[config.mk]
export PLATFORM = ihp-sg13g2
export DESIGN_NAME = router_read_scheduler
export DESIGN_NICKNAME = d
export VERILOG_FILES = /design/src/rtl/router_read_scheduler_pkg.sv /design/src/rtl/router_read_scheduler_rr_pick3.sv /design/src/rtl/router_read_scheduler.sv
export SDC_FILE = /design/constraint.sdc
export NUM_CORES = 1
export LEC_CHECK = 0
export BUFFER_PORTS_ARGS = -buffer_cell sg13g2_buf_2
export CAP_MARGIN = 25
export CORE_UTILIZATION = 46
export CTS_CLUSTER_DIAMETER = 40
export DETAILED_ROUTE_END_ITERATION = 10
export GPL_TIMING_DRIVEN = 0
export PLACE_DENSITY_LB_ADDON = 0.2
export SLEW_MARGIN = 20
export SYNTH_ARGS = -nofsm -noshare
export SYNTH_HDL_FRONTEND = slang
export SYNTH_SLANG_ARGS = --single-unit
[constraint.sdc]
create_clock -name clk2 -period 1.4 [get_ports clk2]
set_clock_uncertainty 0.1 [all_clocks]
set_input_delay 0.21 -clock clk2 [delete_from_list [all_inputs] [get_ports clk2]]
set_output_delay 0.21 -clock clk2 [all_outputs]
set_load 0.05 [all_outputs]
[src/rtl/router_read_scheduler_pkg.sv]
// Shared definitions for the 1x3 router read side: channel count, header
// field positions and the read-scheduler state encoding.
package router_read_scheduler_pkg;

  localparam int NUM_CH       = 3;
  localparam int HDR_LEN_LSB  = 2;
  localparam int HDR_LEN_MSB  = 7;
  localparam int HDR_DEST_LSB = 0;
  localparam int HDR_DEST_MSB = 1;

  typedef enum logic [1:0] {
    IDLE  = 2'd0,
    HDR   = 2'd1,
    HWAIT = 2'd2,
    BODY  = 2'd3
  } state_t;

  // Channel index successor modulo NUM_CH.
  function automatic logic [1:0] next_ch(input logic [1:0] ch);
    return (ch >= 2'(NUM_CH - 1)) ? 2'd0 : ch + 2'd1;
  endfunction

  function automatic logic [1:0] hdr_dest(input logic [7:0] hdr);
    return hdr[HDR_DEST_MSB:HDR_DEST_LSB];
  endfunction

endpackage

[src/rtl/router_read_scheduler_rr_pick3.sv]
// Combinational round-robin selector: first set request searching from ptr
// upward modulo 3.
module rr_pick3
  import router_read_scheduler_pkg::*;
(
  input  logic [NUM_CH-1:0] req,
  input  logic [1:0]        ptr,
  output logic [1:0]        gnt_idx,
  output logic              any
);

  logic [1:0] c0, c1, c2;

  always_comb begin
    c0 = (ptr >= 2'(NUM_CH)) ? 2'd0 : ptr;
    c1 = next_ch(c0);
    c2 = next_ch(c1);
    gnt_idx = 2'd0;
    any     = 1'b0;
    // Lowest search offset is evaluated last so it wins.
    if (req[c2]) begin
      gnt_idx = c2;
      any     = 1'b1;
    end
    if (req[c1]) begin
      gnt_idx = c1;
      any     = 1'b1;
    end
    if (req[c0]) begin
      gnt_idx = c0;
      any     = 1'b1;
    end
  end

endmodule

[src/rtl/router_read_scheduler.sv]
// Read-side packet scheduler: grants one output FIFO at a time round-robin
// and streams one whole packet (header, payload, parity) to a single sink.
module router_read_scheduler
  import router_read_scheduler_pkg::*;
#(
  parameter int DATA_W  = 8,
  parameter int LEN_W   = 6,
  parameter int TIMEOUT = 16
) (
  input  logic              clk2,
  input  logic              reset,
  input  logic              packet_valid_o1,
  input  logic              packet_valid_o2,
  input  logic              packet_valid_o3,
  input  logic [DATA_W-1:0] packet_out0,
  input  logic [DATA_W-1:0] packet_out1,
  input  logic [DATA_W-1:0] packet_out2,
  input  logic              sink_ready_i,
  output logic              read_enable_0,
  output logic              read_enable_1,
  output logic              read_enable_2,
  output logic [DATA_W-1:0] pkt_data_o,
  output logic              pkt_valid_o,
  output logic              sop_o,
  output logic              eop_o,
  output logic [1:0]        grant_o,
  output logic              busy_o,
  output logic              err_o
);

  localparam int            CNT_W   = 8;
  localparam logic [CNT_W-1:0] TO_LAST = CNT_W'(TIMEOUT - 1);
  localparam logic [CNT_W-1:0] CNT_ONE = CNT_W'(1);
  localparam logic [LEN_W:0]   REM_ONE = (LEN_W + 1)'(1);

  state_t            state;
  logic [1:0]        grant;
  logic [1:0]        rr_ptr;
  logic [LEN_W:0]    remaining;
  logic [CNT_W-1:0]  to_cnt;
  logic              vld_p1, sop_p1, eop_p1, err_p1;

  logic [NUM_CH-1:0] req;
  logic [1:0]        pick_idx;
  logic              pick_any;
  logic [DATA_W-1:0] data_sel;
  logic [LEN_W-1:0]  hdr_len;
  logic              valid_grant, reading, issue, timeout_tick, to_hit;

  assign req = {packet_valid_o3, packet_valid_o2, packet_valid_o1};

  rr_pick3 u_pick (
    .req     (req),
    .ptr     (rr_ptr),
    .gnt_idx (pick_idx),
    .any     (pick_any)
  );

  always_comb begin
    case (grant)
      2'd1:    data_sel = packet_out1;
      2'd2:    data_sel = packet_out2;
      default: data_sel = packet_out0;
    endcase
  end

  assign hdr_len      = data_sel[HDR_LEN_LSB +: LEN_W];
  assign valid_grant  = req[grant];
  assign reading      = (state == HDR) || (state == BODY);
  // A pop is held off during reset so an abandoned packet loses no extra byte.
  assign issue        = reading && valid_grant && sink_ready_i && !reset;
  assign timeout_tick = reading && sink_ready_i && !valid_grant;
  assign to_hit       = timeout_tick && (to_cnt == TO_LAST);

  assign read_enable_0 = issue && (grant == 2'd0);
  assign read_enable_1 = issue && (grant == 2'd1);
  assign read_enable_2 = issue && (grant == 2'd2);

  // Stage p0 -> p1: read issue registered alongside its data-cycle flags
  always_ff @(posedge clk2) begin
    if (reset) begin
      state     <= IDLE;
      grant     <= 2'd0;
      rr_ptr    <= 2'd0;
      remaining <= '0;
      to_cnt    <= '0;
      vld_p1    <= 1'b0;
      sop_p1    <= 1'b0;
      eop_p1    <= 1'b0;
      err_p1    <= 1'b0;
    end else begin
      vld_p1 <= issue;
      sop_p1 <= issue && (state == HDR);
      eop_p1 <= issue && (state == BODY) && (remaining == REM_ONE);
      err_p1 <= 1'b0;

      if (issue) begin
        to_cnt <= '0;
      end else if (timeout_tick) begin
        to_cnt <= to_cnt + CNT_ONE;
      end

      case (state)
        IDLE: begin
          to_cnt <= '0;
          if (pick_any) begin
            grant <= pick_idx;
            state <= HDR;
          end
        end
        HDR: begin
          if (issue) begin
            state <= HWAIT;
          end else if (to_hit) begin
            err_p1 <= 1'b1;
            rr_ptr <= next_ch(grant);
            to_cnt <= '0;
            state  <= IDLE;
          end
        end
        HWAIT: begin
          // Payload bytes plus the trailing parity byte.
          remaining <= {1'b0, hdr_len} + REM_ONE;
          state     <= BODY;
        end
        BODY: begin
          if (issue) begin
            remaining <= remaining - REM_ONE;
            if (remaining == REM_ONE) begin
              rr_ptr <= next_ch(grant);
              state  <= IDLE;
            end
          end else if (to_hit) begin
            err_p1 <= 1'b1;
            rr_ptr <= next_ch(grant);
            to_cnt <= '0;
            state  <= IDLE;
          end
        end
        default: state <= IDLE;
      endcase
    end
  end

  assign pkt_valid_o = vld_p1;
  assign pkt_data_o  = vld_p1 ? data_sel : '0;
  assign sop_o       = sop_p1;
  assign eop_o       = eop_p1;
  assign grant_o     = grant;
  assign busy_o      = (state != IDLE);
  assign err_o       = err_p1;

endmodule

[ihp-sg13g2_excerpts/config.mk]
# Excerpt of ihp-sg13g2/config.mk
# The design's config.mk overrides what is set with ?=.
export DONT_USE_CELLS += \
sg13g2_lgcp_1 \
sg13g2_sighold \
sg13g2_slgcp_1 \
sg13g2_dfrbp_2
export MIN_ROUTING_LAYER    ?= Metal2
export MAX_ROUTING_LAYER    ?= Metal5
[ihp-sg13g2_excerpts/tech.lef]
# Excerpt of ihp-sg13g2/lef/sg13g2_tech.lef
LAYER Metal1
  TYPE ROUTING ;
  DIRECTION HORIZONTAL ;
  PITCH 0.42 ;
  WIDTH 0.16 ;
END Metal1
LAYER Metal2
  TYPE ROUTING ;
  DIRECTION VERTICAL ;
  PITCH 0.48 ;
  WIDTH 0.20 ;
END Metal2
LAYER Metal3
  TYPE ROUTING ;
  DIRECTION HORIZONTAL ;
  PITCH 0.42 ;
  WIDTH 0.20 ;
END Metal3
LAYER Metal4
  TYPE ROUTING ;
  DIRECTION VERTICAL ;
  PITCH 0.48 ;
  WIDTH 0.20 ;
END Metal4
LAYER Metal5
  TYPE ROUTING ;
  DIRECTION HORIZONTAL ;
  PITCH 0.42 ;
  WIDTH 0.20 ;
END Metal5
# Excerpt of ihp-sg13g2/lef/sg13g2_stdcell.lef
SITE CoreSite
  CLASS CORE ;
  SIZE 0.48 BY 3.78 ;
END CoreSite
[ihp-sg13g2_excerpts/setRC.tcl]
# Excerpt of ihp-sg13g2/setRC.tcl
# kohm/um and pF/um, for estimates until the routed wires are extracted.
set_layer_rc -layer Metal2 -resistance 2.53519E-03 -capacitance 1.69121E-04
set_layer_rc -layer Metal3 -resistance 1.54329E-03 -capacitance 1.82832E-04
set_layer_rc -layer Metal4 -resistance 6.31424E-04 -capacitance 1.66454E-04
set_layer_rc -layer Metal5 -resistance 6.84051E-04 -capacitance 8.57431E-05
set_wire_rc -signal -resistance 2.07259E-03 -capacitance 1.73072E-04
set_wire_rc -clock -resistance 2.48603E-03 -capacitance 1.44812E-04
[ihp-sg13g2_excerpts/cells.lib]
/* Parts of the Liberty data used for synthesis and timing (excerpt, values as in the source). It
   holds, for a selection of cell families, the type with the most total area after synthesis of run
   1. It also covers part of the worst setup path after layout of run 1. Some of that path's arcs
   have their delay table, with only the index points near the path's slews and loads. Of an arc's
   conditions, only those that set its delay on the path are kept. Further tables are examples, with
   their first few index points only. Everything else is left out. */
/* ihp-sg13g2/lib/sg13g2_stdcell_typ_1p20V_25C.lib */
library (sg13g2_stdcell_typ_1p20V_25C) {
  delay_model : table_lookup;
  capacitive_load_unit (1,pf);
  leakage_power_unit : "1pW";
  time_unit : "1ns";
  voltage_unit : "1V";
  nom_temperature : 25;
  nom_voltage : 1.2;
  operating_conditions (sg13g2_stdcell_typ_1p20V_25C) {
    process : 1;
    temperature : 25;
    voltage : 1.2;
  }
  lu_table_template (TIMING_DELAY_7x7ds1) {
    variable_1 : input_net_transition;
    variable_2 : total_output_net_capacitance;
  }
  power_lut_template (passive_POWER_7x1ds1) {
    variable_1 : input_transition_time;
  }
  cell (sg13g2_and2_1) {
    area : 9.072;
    cell_leakage_power : 137.61;
    pin (X) {
      direction : "output";
      function : "(A*B)";
      max_capacitance : 0.3;
    }
    pin (A) {
      direction : "input";
      capacitance : 0.00254256;
      rise_capacitance : 0.00254437;
      fall_capacitance : 0.00254074;
    }
    pin (B) {
      direction : "input";
      capacitance : 0.00253612;
      rise_capacitance : 0.0025895;
      fall_capacitance : 0.00248274;
    }
  }
  cell (sg13g2_buf_8) {
    area : 23.5872;
    pin (X) {
      direction : "output";
      function : "A";
      max_capacitance : 2.4;
      timing () {
        related_pin : "A";
        timing_sense : positive_unate;
        timing_type : combinational;
        cell_rise (TIMING_DELAY_7x7ds1) {
          index_1 ("0.0186, 0.0966, 0.174, 0.3294");
          index_2 ("0.001, 0.1872");
          values ( \
            "0.0558704, 0.128711", \
            "0.0936785, 0.167695", \
            "0.118276, 0.194256", \
            "0.153844, 0.234287" \
          );
        }
      }
    }
    pin (A) {
      direction : "input";
      capacitance : 0.00856578;
      rise_capacitance : 0.00870885;
      fall_capacitance : 0.00842272;
    }
  }
  cell (sg13g2_dfrbpq_1) {
    area : 48.9888;
    cell_leakage_power : 510.516;
    pin (Q) {
      direction : "output";
      function : "IQ";
      max_capacitance : 0.3;
    }
    pin (CLK) {
      direction : "input";
      capacitance : 0.00276968;
      rise_capacitance : 0.00296935;
      fall_capacitance : 0.00253673;
      internal_power () {
        rise_power (passive_POWER_7x1ds1) {
          index_1 ("0.0186, 0.0966, 0.174");
          values ( \
            "0.0110468, 0.0106605, 0.0106869" \
          );
        }
      }
    }
    pin (D) {
      direction : "input";
      capacitance : 0.00141962;
      rise_capacitance : 0.00140953;
      fall_capacitance : 0.00142972;
    }
    pin (RESET_B) {
      direction : "input";
      capacitance : 0.00508666;
      rise_capacitance : 0.00509659;
      fall_capacitance : 0.00507838;
    }
    ff (IQ,IQN) {
      clear : "RESET_B'";
      clocked_on : "CLK";
      next_state : "D";
    }
  }
  cell (sg13g2_dfrbpq_2) {
    area : 50.8032;
    pin (Q) {
      direction : "output";
      function : "IQ";
      max_capacitance : 0.6;
      timing () {
        related_pin : "CLK";
        timing_sense : non_unate;
        timing_type : rising_edge;
        cell_fall (TIMING_DELAY_7x7ds1) {
          index_1 ("0.0186, 0.0966");
          index_2 ("0.001, 0.0468, 0.078");
          values ( \
            "0.166796, 0.229169, 0.264228", \
            "0.204373, 0.266674, 0.301771" \
          );
        }
      }
    }
    pin (CLK) {
      direction : "input";
      capacitance : 0.00277906;
      rise_capacitance : 0.00297907;
      fall_capacitance : 0.00254571;
    }
    pin (D) {
      direction : "input";
      capacitance : 0.00142328;
      rise_capacitance : 0.00141333;
      fall_capacitance : 0.00143324;
    }
    pin (RESET_B) {
      direction : "input";
      capacitance : 0.00513072;
      rise_capacitance : 0.00514108;
      fall_capacitance : 0.00512209;
    }
    ff (IQ,IQN) {
      clear : "RESET_B'";
      clocked_on : "CLK";
      next_state : "D";
    }
  }
  cell (sg13g2_mux2_1) {
    area : 18.144;
    cell_leakage_power : 246.339;
    pin (X) {
      direction : "output";
      function : "(!S*A0)+(S*A1)";
      max_capacitance : 0.3;
      timing () {
        related_pin : "S";
        timing_sense : negative_unate;
        timing_type : combinational;
        when : "(A0 * !A1)";
        cell_rise (TIMING_DELAY_7x7ds1) {
          index_1 ("0.0186, 0.0966");
          index_2 ("0.001, 0.0234");
          values ( \
            "0.115562, 0.184804", \
            "0.148863, 0.218209" \
          );
        }
      }
    }
    pin (A0) {
      direction : "input";
      capacitance : 0.00278055;
      rise_capacitance : 0.00282301;
      fall_capacitance : 0.00273808;
    }
    pin (A1) {
      direction : "input";
      capacitance : 0.00288461;
      rise_capacitance : 0.0029269;
      fall_capacitance : 0.00284232;
    }
    pin (S) {
      direction : "input";
      capacitance : 0.00505031;
      rise_capacitance : 0.00509659;
      fall_capacitance : 0.00500403;
    }
  }
  cell (sg13g2_nand3_1) {
    area : 9.072;
    pin (Y) {
      direction : "output";
      function : "!(A*B*C)";
      max_capacitance : 0.3;
      timing () {
        related_pin : "A";
        timing_sense : negative_unate;
        timing_type : combinational;
        cell_fall (TIMING_DELAY_7x7ds1) {
          index_1 ("0.0186, 0.0966");
          index_2 ("0.001, 0.0234");
          values ( \
            "0.0439296, 0.180243", \
            "0.0694206, 0.217081" \
          );
        }
      }
    }
    pin (A) {
      direction : "input";
      capacitance : 0.00287977;
      rise_capacitance : 0.00291574;
      fall_capacitance : 0.0028438;
    }
    pin (B) {
      direction : "input";
      capacitance : 0.00300949;
      rise_capacitance : 0.00311491;
      fall_capacitance : 0.00290407;
    }
    pin (C) {
      direction : "input";
      capacitance : 0.00297917;
      rise_capacitance : 0.00310025;
      fall_capacitance : 0.00285809;
    }
  }
  cell (sg13g2_nor2_1) {
    area : 7.2576;
    cell_leakage_power : 82.9235;
    pin (Y) {
      direction : "output";
      function : "!(A+B)";
      max_capacitance : 0.3;
    }
    pin (A) {
      direction : "input";
      capacitance : 0.00304068;
      rise_capacitance : 0.00301218;
      fall_capacitance : 0.00306918;
    }
    pin (B) {
      direction : "input";
      capacitance : 0.00291906;
      rise_capacitance : 0.00299277;
      fall_capacitance : 0.00284534;
    }
  }
}
## Use of the excerpt's cells after synthesis of run 1

Cells by type:

| cell | count | area (um2) |
|---|---|---|
| dfrbpq_1 | 25 | 1224.7 |
| mux2_1 | 27 | 489.9 |
| nor2_1 | 24 | 174.2 |
| and2_1 | 15 | 136.1 |
| nand3_1 | 10 | 90.7 |
| buf_8 | 2 | 47.2 |
| other types (25) | 123 | 1199.3 |
| total | 226 | 3362.0 |

## Worst setup path after layout of run 1, arc by arc

With extracted wires. A load is pins plus wire; the timer also models wire resistance, so a delay can differ from the table's value at that load.

- Kind: flip-flop to output port
- Launch clock arrival: 0.1961 ns

Arc by arc:

| cell | arc | edge in and out | wire delay to the input (ns) | slew at the input (ns) | fanout | load capacitance (pF) | arc delay (ns) | arrival at the output (ns) |
|---|---|---|---|---|---|---|---|---|
| dfrbpq_2 | CLK to Q | rise to fall | 0.0000 | 0.0503 | 3 | 0.0170 | 0.2037 | 0.3998 |
| mux2_1 | S to X | fall to rise | 0.0003 | 0.0389 | 1 | 0.0072 | 0.1432 | 0.5434 |
| mux2_1 | A0 to X | rise to rise | 0.0001 | 0.0465 | 2 | 0.0143 | 0.1316 | 0.6751 |
| buf_8 | A to X | rise to rise | 0.0002 | 0.0733 | 2 | 0.0094 | 0.0857 | 0.7610 |
| nand3_1 | A to Y | rise to fall | 0.0000 | 0.0210 | 3 | 0.0135 | 0.1210 | 0.8821 |
| buf_1 | A to X | fall to fall | 0.0002 | 0.1370 | 1 | 0.0060 | 0.1088 | 0.9910 |
| nor4_2 | D to Y | fall to rise | 0.0000 | 0.0317 | 1 | 0.0106 | 0.1243 | 1.1154 |
| buf_8 | A to X | rise to rise | 0.0001 | 0.1552 | 1 | 0.0585 | 0.1350 | 1.2504 |

- Data arrival time: 1.2518 ns
- Required time: 1.0900 ns
- Path slack: -0.1618 ns

==> impl_summary.md, run 1 <==
Floorplan
For this design the top-level I/O count stands at 48. The die area is 14,500 um^2. The horizontal die dimension is 120 um.

The tap cell instance count is 0. The core region is 7070 um^2. The starting density of the core is 0.476.

From bottom edge to top edge, the die measures 120 um. The number of placement rows is 22.

Global route
The global-route wire length before repair is 11,500 um. The maximum number of pins on one net before global-route repair is 9. The global routing stage identified its most utilized layer as Metal2. Across every metal layer, demand over resource in global routing totals 0.0702. The initial antenna violation count was 0. The Metal2 track demand over resource is 0.193.

The Metal4 demand-to-capacity share in global routing is 0. The via count of the first global-routing pass was 1,831. The Metal3 track demand over resource in global routing is 0.0993. The leftover overflow at the end of global routing is 0.

Timing
The count of endpoints failing setup in the final report is 27. The slack of the critical path is -162 ps. Setup repair after global routing could not meet its margin everywhere. Measured against its own limit, the worst slew margin works out to 0.881. The total negative slack is -2420 ps. The maximum operating frequency is 640 MHz. The max-fanout violation count was 0.

The measured slew at the worst slew-check pin is 299 ps. The number of hold-slack violations in the final timing report was 0. The time the final worst path needs with I/O delays and setup is 1560 ps. Of the available clock period, the critical path in the final layout requires 1.12. The max-slew violation total from the final report came to 0.

Setup path
The highest-delay cell along the critical path is sg13g2_dfrbpq_2. The signal on the critical path passes through mux2_1 -> mux2_1 -> buf_8 -> nand3_1 -> buf_1 -> nor4_2 -> buf_8. The worst path arrival time is 1250 ps. The critical path in this run is classified as reg -> out. The endpoint class of the critical path is an output port.

The reg2reg setup slack is -150 ps. Of all nets on the critical path, the largest fanout is 3. The source of the worst register-to-register timing path is grant_o[0]$_SDFFE_PP0P_. The endpoint identified for the worst register-to-register timing path is to_cnt[6]$_SDFF_PP0_. On the worst path, the slowest cell contributes a delay of 200 ps. The nature of the critical path startpoint is a register. In this run the number of cells on the critical path is 7.

The cell depth of the worst flop-to-flop path is 10. For the worst setup path, the data required time is 1090 ps. Broken down by cell family, the worst path's largest delay share belongs to buffers and inverters. The critical path contains buffers and inverters numbering 3 combined.

CTS
The count of hold buffers inserted by post-cts repair is 0. Clock-pin slew was measured on the worst setup and hold paths at 50 ps. The clock passes through at most 2 buffers. The CTS buffer count is 5. The count of clock tree sinks is 25. The TritonCTS clock tree is built. The clock root buffer is sg13g2_buf_4. For the worst-skew pair, the clock arrives at the later sink with an insertion delay of 200 ps. The maximum level of the CTS H-tree is 2.

Power
Of the total power, the share spent switching nets is 0.217. For this design the static power due to leakage is 184 nW. The share of power burned in registers is 0.582. The reported net switching power is 373 uW.

The part of the power in the clock network is 0.178. The internal power component is 1.34 mW. In this run the power density over the cells is 369 nW/um^2. The design draws 1.72 mW.

The peak ir drop on the vdd network is 0.00236 V. Of the total power, combinational logic draws 0.240.

Yosys
The post-synthesis instance area is 3360 um^2. The sequential cell area fraction in the yosys report is 0.364. In this run, distinct cell masters in the synthesized netlist total 31. For this run, the number of Yosys warnings is 1. The instance count of the mapped netlist is 226. Averaged over all synthesized cells, the footprint is 14.9 um^2.

The most used flip-flop cell after synthesis is sg13g2_dfrbpq_1. After synthesis the netlist holds a flip-flop and latch count of 25.

Worst hold path
The hold path startpoint is packet_valid_o2. The path category of the worst min-delay check is in -> reg. The number of cells traversed by the worst hold path is 3. The end point of the most critical hold path is grant_o[0]$_SDFFE_PP0P_.

Placed design
The post-DP HPWL is 5280 um. The count of input and output buffers is 47. The final weighted congestion in routability-driven placement is 0.472.

Routing
The number of optimization iterations in the first detailed-route pass is 4. The remaining antenna violation count is 0. Using the TritonRoute via totals, the vias-per-cell ratio works out to 5.51. For this run, design rule violations remaining after detail routing come to 0. The detailed router placed 1,889 vias in this run. The wire length per cell after detailed routing is 21.4 um.

After detailed routing, the total wire length is 7340 um. The first routing iteration left 99 violations.

Outcome
The final reports fail on setup timing. The run finished, with violations left.

Final layout
At the end of the flow the core is filled with cells to 0.657. The most frequent standard cell in the layout excluding fill and tap cells is sg13g2_buf_2. The number of antenna diodes in the final layout is 0. Leaving out fill and tap cells, the most frequent cells in the layout are 42 x sg13g2_buf_2, 33 x sg13g2_buf_1, 25 x sg13g2_tiehi. The fraction of final layout cells sized beyond drive strength 1 is 0.259. In the final design database the tool counted 372 nets.

The layout overhead on the synthesized area is 38.1%.

Run
The number of violations of the max-capacitance limit is 0.
==> power by group through the flow <==
stage                     sequential (mW)  clock, mW  combinational [mW]
final                               0.999      0.305               0.411
after global routing                0.999      0.339               0.446
after CTS                           0.998      0.316               0.387
after detailed placement             1.01          0               0.325
after global placement               1.01          0               0.314
after floorplan                      1.02          0               0.229
==> how the worst max path moves through the flow <==
stage | startpoint | to | slack, ps
5_1_grt | grant_o[0]$_SDFFE_PP0P_ | to_cnt[6]$_SDFF_PP0_ | -250
2_1_floorplan | grant_o[0]$_SDFFE_PP0P_ | read_enable_2 | -210
3_3_place_gp | packet_valid_o1 | read_enable_0 | -210
3_5_place_dp | packet_valid_o1 | read_enable_0 | -430
6_report | grant_o[0]$_SDFFE_PP0P_ | read_enable_2 | -160
4_1_cts | grant_o[0]$_SDFFE_PP0P_ | read_enable_0 | -180
==> layer usage <==
layer   wire (um)  vias to the layer above  share of wire
Metal1          -                     1005              -
Metal2       4440                      845           0.60
Metal4        197                        0          0.027
Metal5          0                        -              0
Metal3       2700                       39           0.37
==> flip-flops by register name, summed over array words and instances (netlist names), 2 cells and up <==
name	flops
rr_ptr	2
state	2
to_cnt	8
grant_o	2
remaining	7
==> worst reg2reg max path, stage delays in order (launching register included) <==
cell and delay [ps]:
sg13g2_dfrbpq_2 210, sg13g2_mux2_1 170, sg13g2_mux2_1 150, sg13g2_buf_8 90
sg13g2_buf_1 80, sg13g2_buf_8 90, sg13g2_nor3_2 130, sg13g2_buf_1 100
sg13g2_nand4_1 110, sg13g2_xor2_1 130, sg13g2_nor2_1 70
==> cell usage after synthesis, types with 5 or more instances <==
master | number | area (um^2)
sg13g2_xnor2_1 | 7 | 102
sg13g2_nor2b_1 | 12 | 109
sg13g2_nor2_1 | 24 | 174
sg13g2_o21ai_1 | 12 | 109
sg13g2_nand3_1 | 10 | 90.7
sg13g2_dfrbpq_1 | 25 | 1220
sg13g2_a21oi_1 | 13 | 118
sg13g2_and2_1 | 15 | 136
sg13g2_buf_1 | 6 | 43.5
sg13g2_inv_1 | 6 | 32.7
sg13g2_nand2b_1 | 10 | 90.7
sg13g2_mux2_1 | 27 | 490
sg13g2_nor3_1 | 10 | 90.7
sg13g2_nand2_1 | 14 | 102
sg13g2_nor4_1 | 5 | 54.4
==> timing repair <==
item | 4_1_cts | 5_1_grt
endpoints found under the hold margin | 0 | 0
setup buffers | 27 | 13
gates resized for setup | 46 | 11
endpoints found under the setup margin | 33 | 33
pin swaps | 10 | 18
==> stage by stage <==
stage	cell area [um^2]	setup WS (ps)	hold WS [ps]	cells
floorplan	3560	-214	207	250
global placement	3990	-208	229	297
detailed placement	4060	-432	227	306
CTS	4550	-179	127	335
global route	4640	-254	131	343
finish	4640	-162	133	343
==> layout make-up <==
type | instances | area, um^2
buffer | 9 | 102
clock buffer | 5 | 72.6
clock inverter | 3 | 16.3
fill | 351 | 2420
inverter | 6 | 32.7
multi-input combinational | 183 | 2040
sequential | 25 | 1230
tie | 25 | 181
timing repair buffer | 87 | 973
==> kinds of logic after synthesis <==
group           Yosys count  share of synthesized area
compound gates           31                     0.0912
xor+xnor                 11                     0.0475
buf+inv                  17                     0.0464
flops                    25                      0.364
mux                      28                      0.152
other cells               1                    0.00216
simple gates            113                      0.297
(Power assumes the default switching activity.)
==> run 2: changes to the inputs <==
- CTS_BUF_LIST: default -> sg13g2_buf_16
==> run 2 against run 1 <==
  * The flow still finishes with violations (setup timing)
  * Die area stayed put
  * Total power increased by 27%
  * Non-clock buffer count down 1
  * Hold slack improved by 68 ps
  * Register-to-register slack gained 80 ps
  * Maximum frequency up 2.7%
  * Cell count decreased by 0.29%
  * Sequential power about the same
==> impl_summary.md, run 2 (synthesis gave the netlist of run 1 again) <==
CTS
The TritonCTS clock tree is built. The maximum level of the CTS H-tree is 2 (unchanged). The CTS buffer count is 5 (unchanged). The clock root buffer is sg13g2_buf_16. The clock edge transition at the registers on the reported setup and hold paths is 20 ps (-30 ps). The count of clock tree sinks was 25 (unchanged). The maximum buffer depth of the clock tree was 2 (unchanged).

The clock latency on the worst-skew pair is 140 ps (-60 ps).

Placed design
The count of input and output buffers came to 47 (unchanged). The final weighted congestion in routability-driven placement is 0.472 (unchanged). The placed cell area came to 4060 um^2 (unchanged). The post-DP HPWL came to 5280 um (unchanged).

Floorplan
The top-level I/O count is 48 (unchanged). The number of placement rows is 22 (unchanged). The starting density of the core is 0.476 (unchanged). The die area is 14,500 um^2 (unchanged).

The core footprint is 7070 um^2 (unchanged). The horizontal die dimension is 120 um (unchanged). The tap cell instance count was 0 (unchanged). The vertical die dimension came to 120 um (unchanged).

Global route
The maximum number of pins on one net before global-route repair is 9 (unchanged). The initial antenna violation count came to 0 (unchanged). The via count of the first global-routing pass is 1,805 (-1.4%). The overall global routing resource usage is 0.0719 (+0.00172). The leftover overflow at the end of global routing was 0 (unchanged).

The global-route wire length before repair is 11,700 um (+1.1%).

Final layout
The number of antenna repair diodes is 0 (unchanged). The most flop-heavy register is to_cnt. The number of flip-flops in the largest register was 8 (unchanged). The net total in the final layout came to 371 (-0.27%). The final non-filler cell area is 4820 um^2 (+3.8%). The library cell used most frequently in the layout, excluding fill and tap cells, is sg13g2_buf_2. The fraction of final layout cells sized beyond drive strength 1 is 0.278 (+0.0183). Leaving out fill and tap cells, the most frequent cells in the layout are 46 x sg13g2_buf_2, 29 x sg13g2_buf_1, 25 x sg13g2_tiehi. The largest registers in the layout are to_cnt (8), remaining (7). The layout overhead on the synthesized area is 43.4%.

Routing
The violation count after the first detailed-routing iteration is 142 (+43%). The routed wire length on Metal3 is 2710 um (+0.11%). The number of vias per cell after detailed routing is 5.60 (+1.6%). The remaining antenna violation count was 0 (unchanged). The total wire length came to 7480 um (+2.0%). The number of DRC violations after detailed routing is 0 (unchanged). The wire length on Metal4 came to 343 um (+74%). The routed length on Metal2 is 4430 um (about the same). The total number of vias is 1,914 (+1.3%). The wire length per cell after detailed routing is 21.9 um (+2.3%). The number of optimization iterations in the first detailed-route pass is 4 (unchanged).

Run
The number of violations of the max-capacitance limit came to 0 (unchanged).

Setup path
The endpoint class of the critical path is an output port. The worst reg2reg path endpoint is to_cnt[4]$_SDFF_PP0_. The count of buffering cells on the critical path with inverters included was 3 (unchanged). The worst path arrival time is 1210 ps (-40 ps). The longest individual stage delay on the worst path is 190 ps (about the same). The reg2reg setup slack is -70 ps (+80 ps). The highest-delay cell along the critical path is sg13g2_dfrbpq_2.

The critical path is of the reg -> out type. The highest fanout seen on the critical path is 3 (unchanged). Traced cell by cell, the critical path runs through mux2_1 -> mux2_1 -> buf_8 -> nand3_1 -> buf_1 -> nor4_2 -> buf_8. The cell depth of the worst flop-to-flop path was 9 (-1).

The source of the worst register-to-register timing path is grant_o[0]$_SDFFE_PP0P_. The kind of cell with the highest combined delay along the critical path is buffers and inverters. The required time reported for the critical path endpoint is 1090 ps (about the same). The worst setup path is launched from a register.

Timing
The max-slew violation total from the final report was 0 (unchanged). The slack of the critical path is -122 ps (+40.3 ps). The max-fanout violation count is 0 (unchanged). The total negative slack is -709 ps (+1710 ps).

The maximum operating frequency is 657 MHz (+2.7%). The final clock period utilization by the worst path is 1.09 (-0.0288). Setup repair after global routing could not meet its margin everywhere. The time the final worst path needs with I/O delays and setup is 1520 ps (-40.3 ps). The measured slew at the worst slew-check pin was 305 ps (+6.19 ps). The number of hold-slack violations in the final timing report came to 0 (unchanged). The worst max-slew margin expressed relative to the limit is 0.878 (-0.00247). The count of endpoints failing setup in the final report is 16 (-41%).

Power
The power density normalized to cell area is 450 nW/um^2 (+22%). The peak ir drop on the vdd network is 0.00423 V (+79%). The reported leakage power is 183 nW (-0.89%).

Worst hold path
The end point of the most critical hold path is grant_o[0]$_SDFFE_PP0P_. The hold path startpoint is packet_valid_o2. The number of cells traversed by the worst hold path was 3 (unchanged). The worst hold path belongs to the class in -> reg.

Outcome
The run finished, with violations left. The final reports fail on setup timing.
run 2: changes by cell type in the layout (fill, tap and decap cells not counted), sizes merged:
cell  change
buf       -1
run 2: layer usage:
layer,vias to the layer above,track usage,share of wire
Metal1,1002,-,-
Metal2,831,0.203,0.59
Metal3,81,0.0976,0.36
Metal4,0,0,0.046
Metal5,-,0,0
run 2: worst max-delay path by stage:
stage | slack [ps] | depth (start not counted) | startpoint | endpoint
floorplan | -210 | 6 | grant_o[0]$_SDFFE_PP0P_ | read_enable_2
global placement | -210 | 8 | packet_valid_o1 | read_enable_0
detailed placement | -430 | 9 | packet_valid_o1 | read_enable_0
CTS | -90 | 7 | grant_o[0]$_SDFFE_PP0P_ | read_enable_0
global route | -190 | 7 | grant_o[0]$_SDFFE_PP0P_ | read_enable_2
finish | -120 | 7 | grant_o[0]$_SDFFE_PP0P_ | read_enable_2
run 2: final cells by class:
cell class / count / area (um^2)
fill: 326 / 2240
inverter: 6 / 32.7
sequential: 25 / 1230
multi-input combinational: 183 / 2050
buffer: 9 / 123
clock inverter: 3 / 16.3
tie: 25 / 181
timing repair buffer: 86 / 960
clock buffer: 5 / 227
run 2: per-stage QoR:
stage	utilization	worst slack (ps)	power, mW	hold slack (ps)	std cells
2_1_floorplan	-	-214	1.25	207	250
3_3_place_gp	0.565	-208	1.33	229	297
3_5_place_dp	0.574	-432	1.34	227	306
4_1_cts	0.659	-94.6	2.15	195	330
5_1_grt	0.682	-186	2.25	210	342
6_report	0.682	-122	2.17	201	342
run 2: worst min-delay path, delay by kind of cell:
family / cells / cell delay (ps)
AOI/OAI and AO/OA: 1 / 70
buffers and inverters: 1 / 80
and+or+nand+nor: 1 / 40
run 2: timing repair:
action	4_1_cts	5_1_grt
setup buffers	21	17
hold buffers	0	0
hold endpoints to repair	0	0
pin swaps	12	11
setup endpoints to repair	31	32
gates resized for setup	39	18
run 2: report_power, final:
group	switching [mW]	total, mW	internal, mW
clock network	0.224	0.751	0.527
registers	0.0125	1.01	0.993
logic	0.196	0.414	0.218
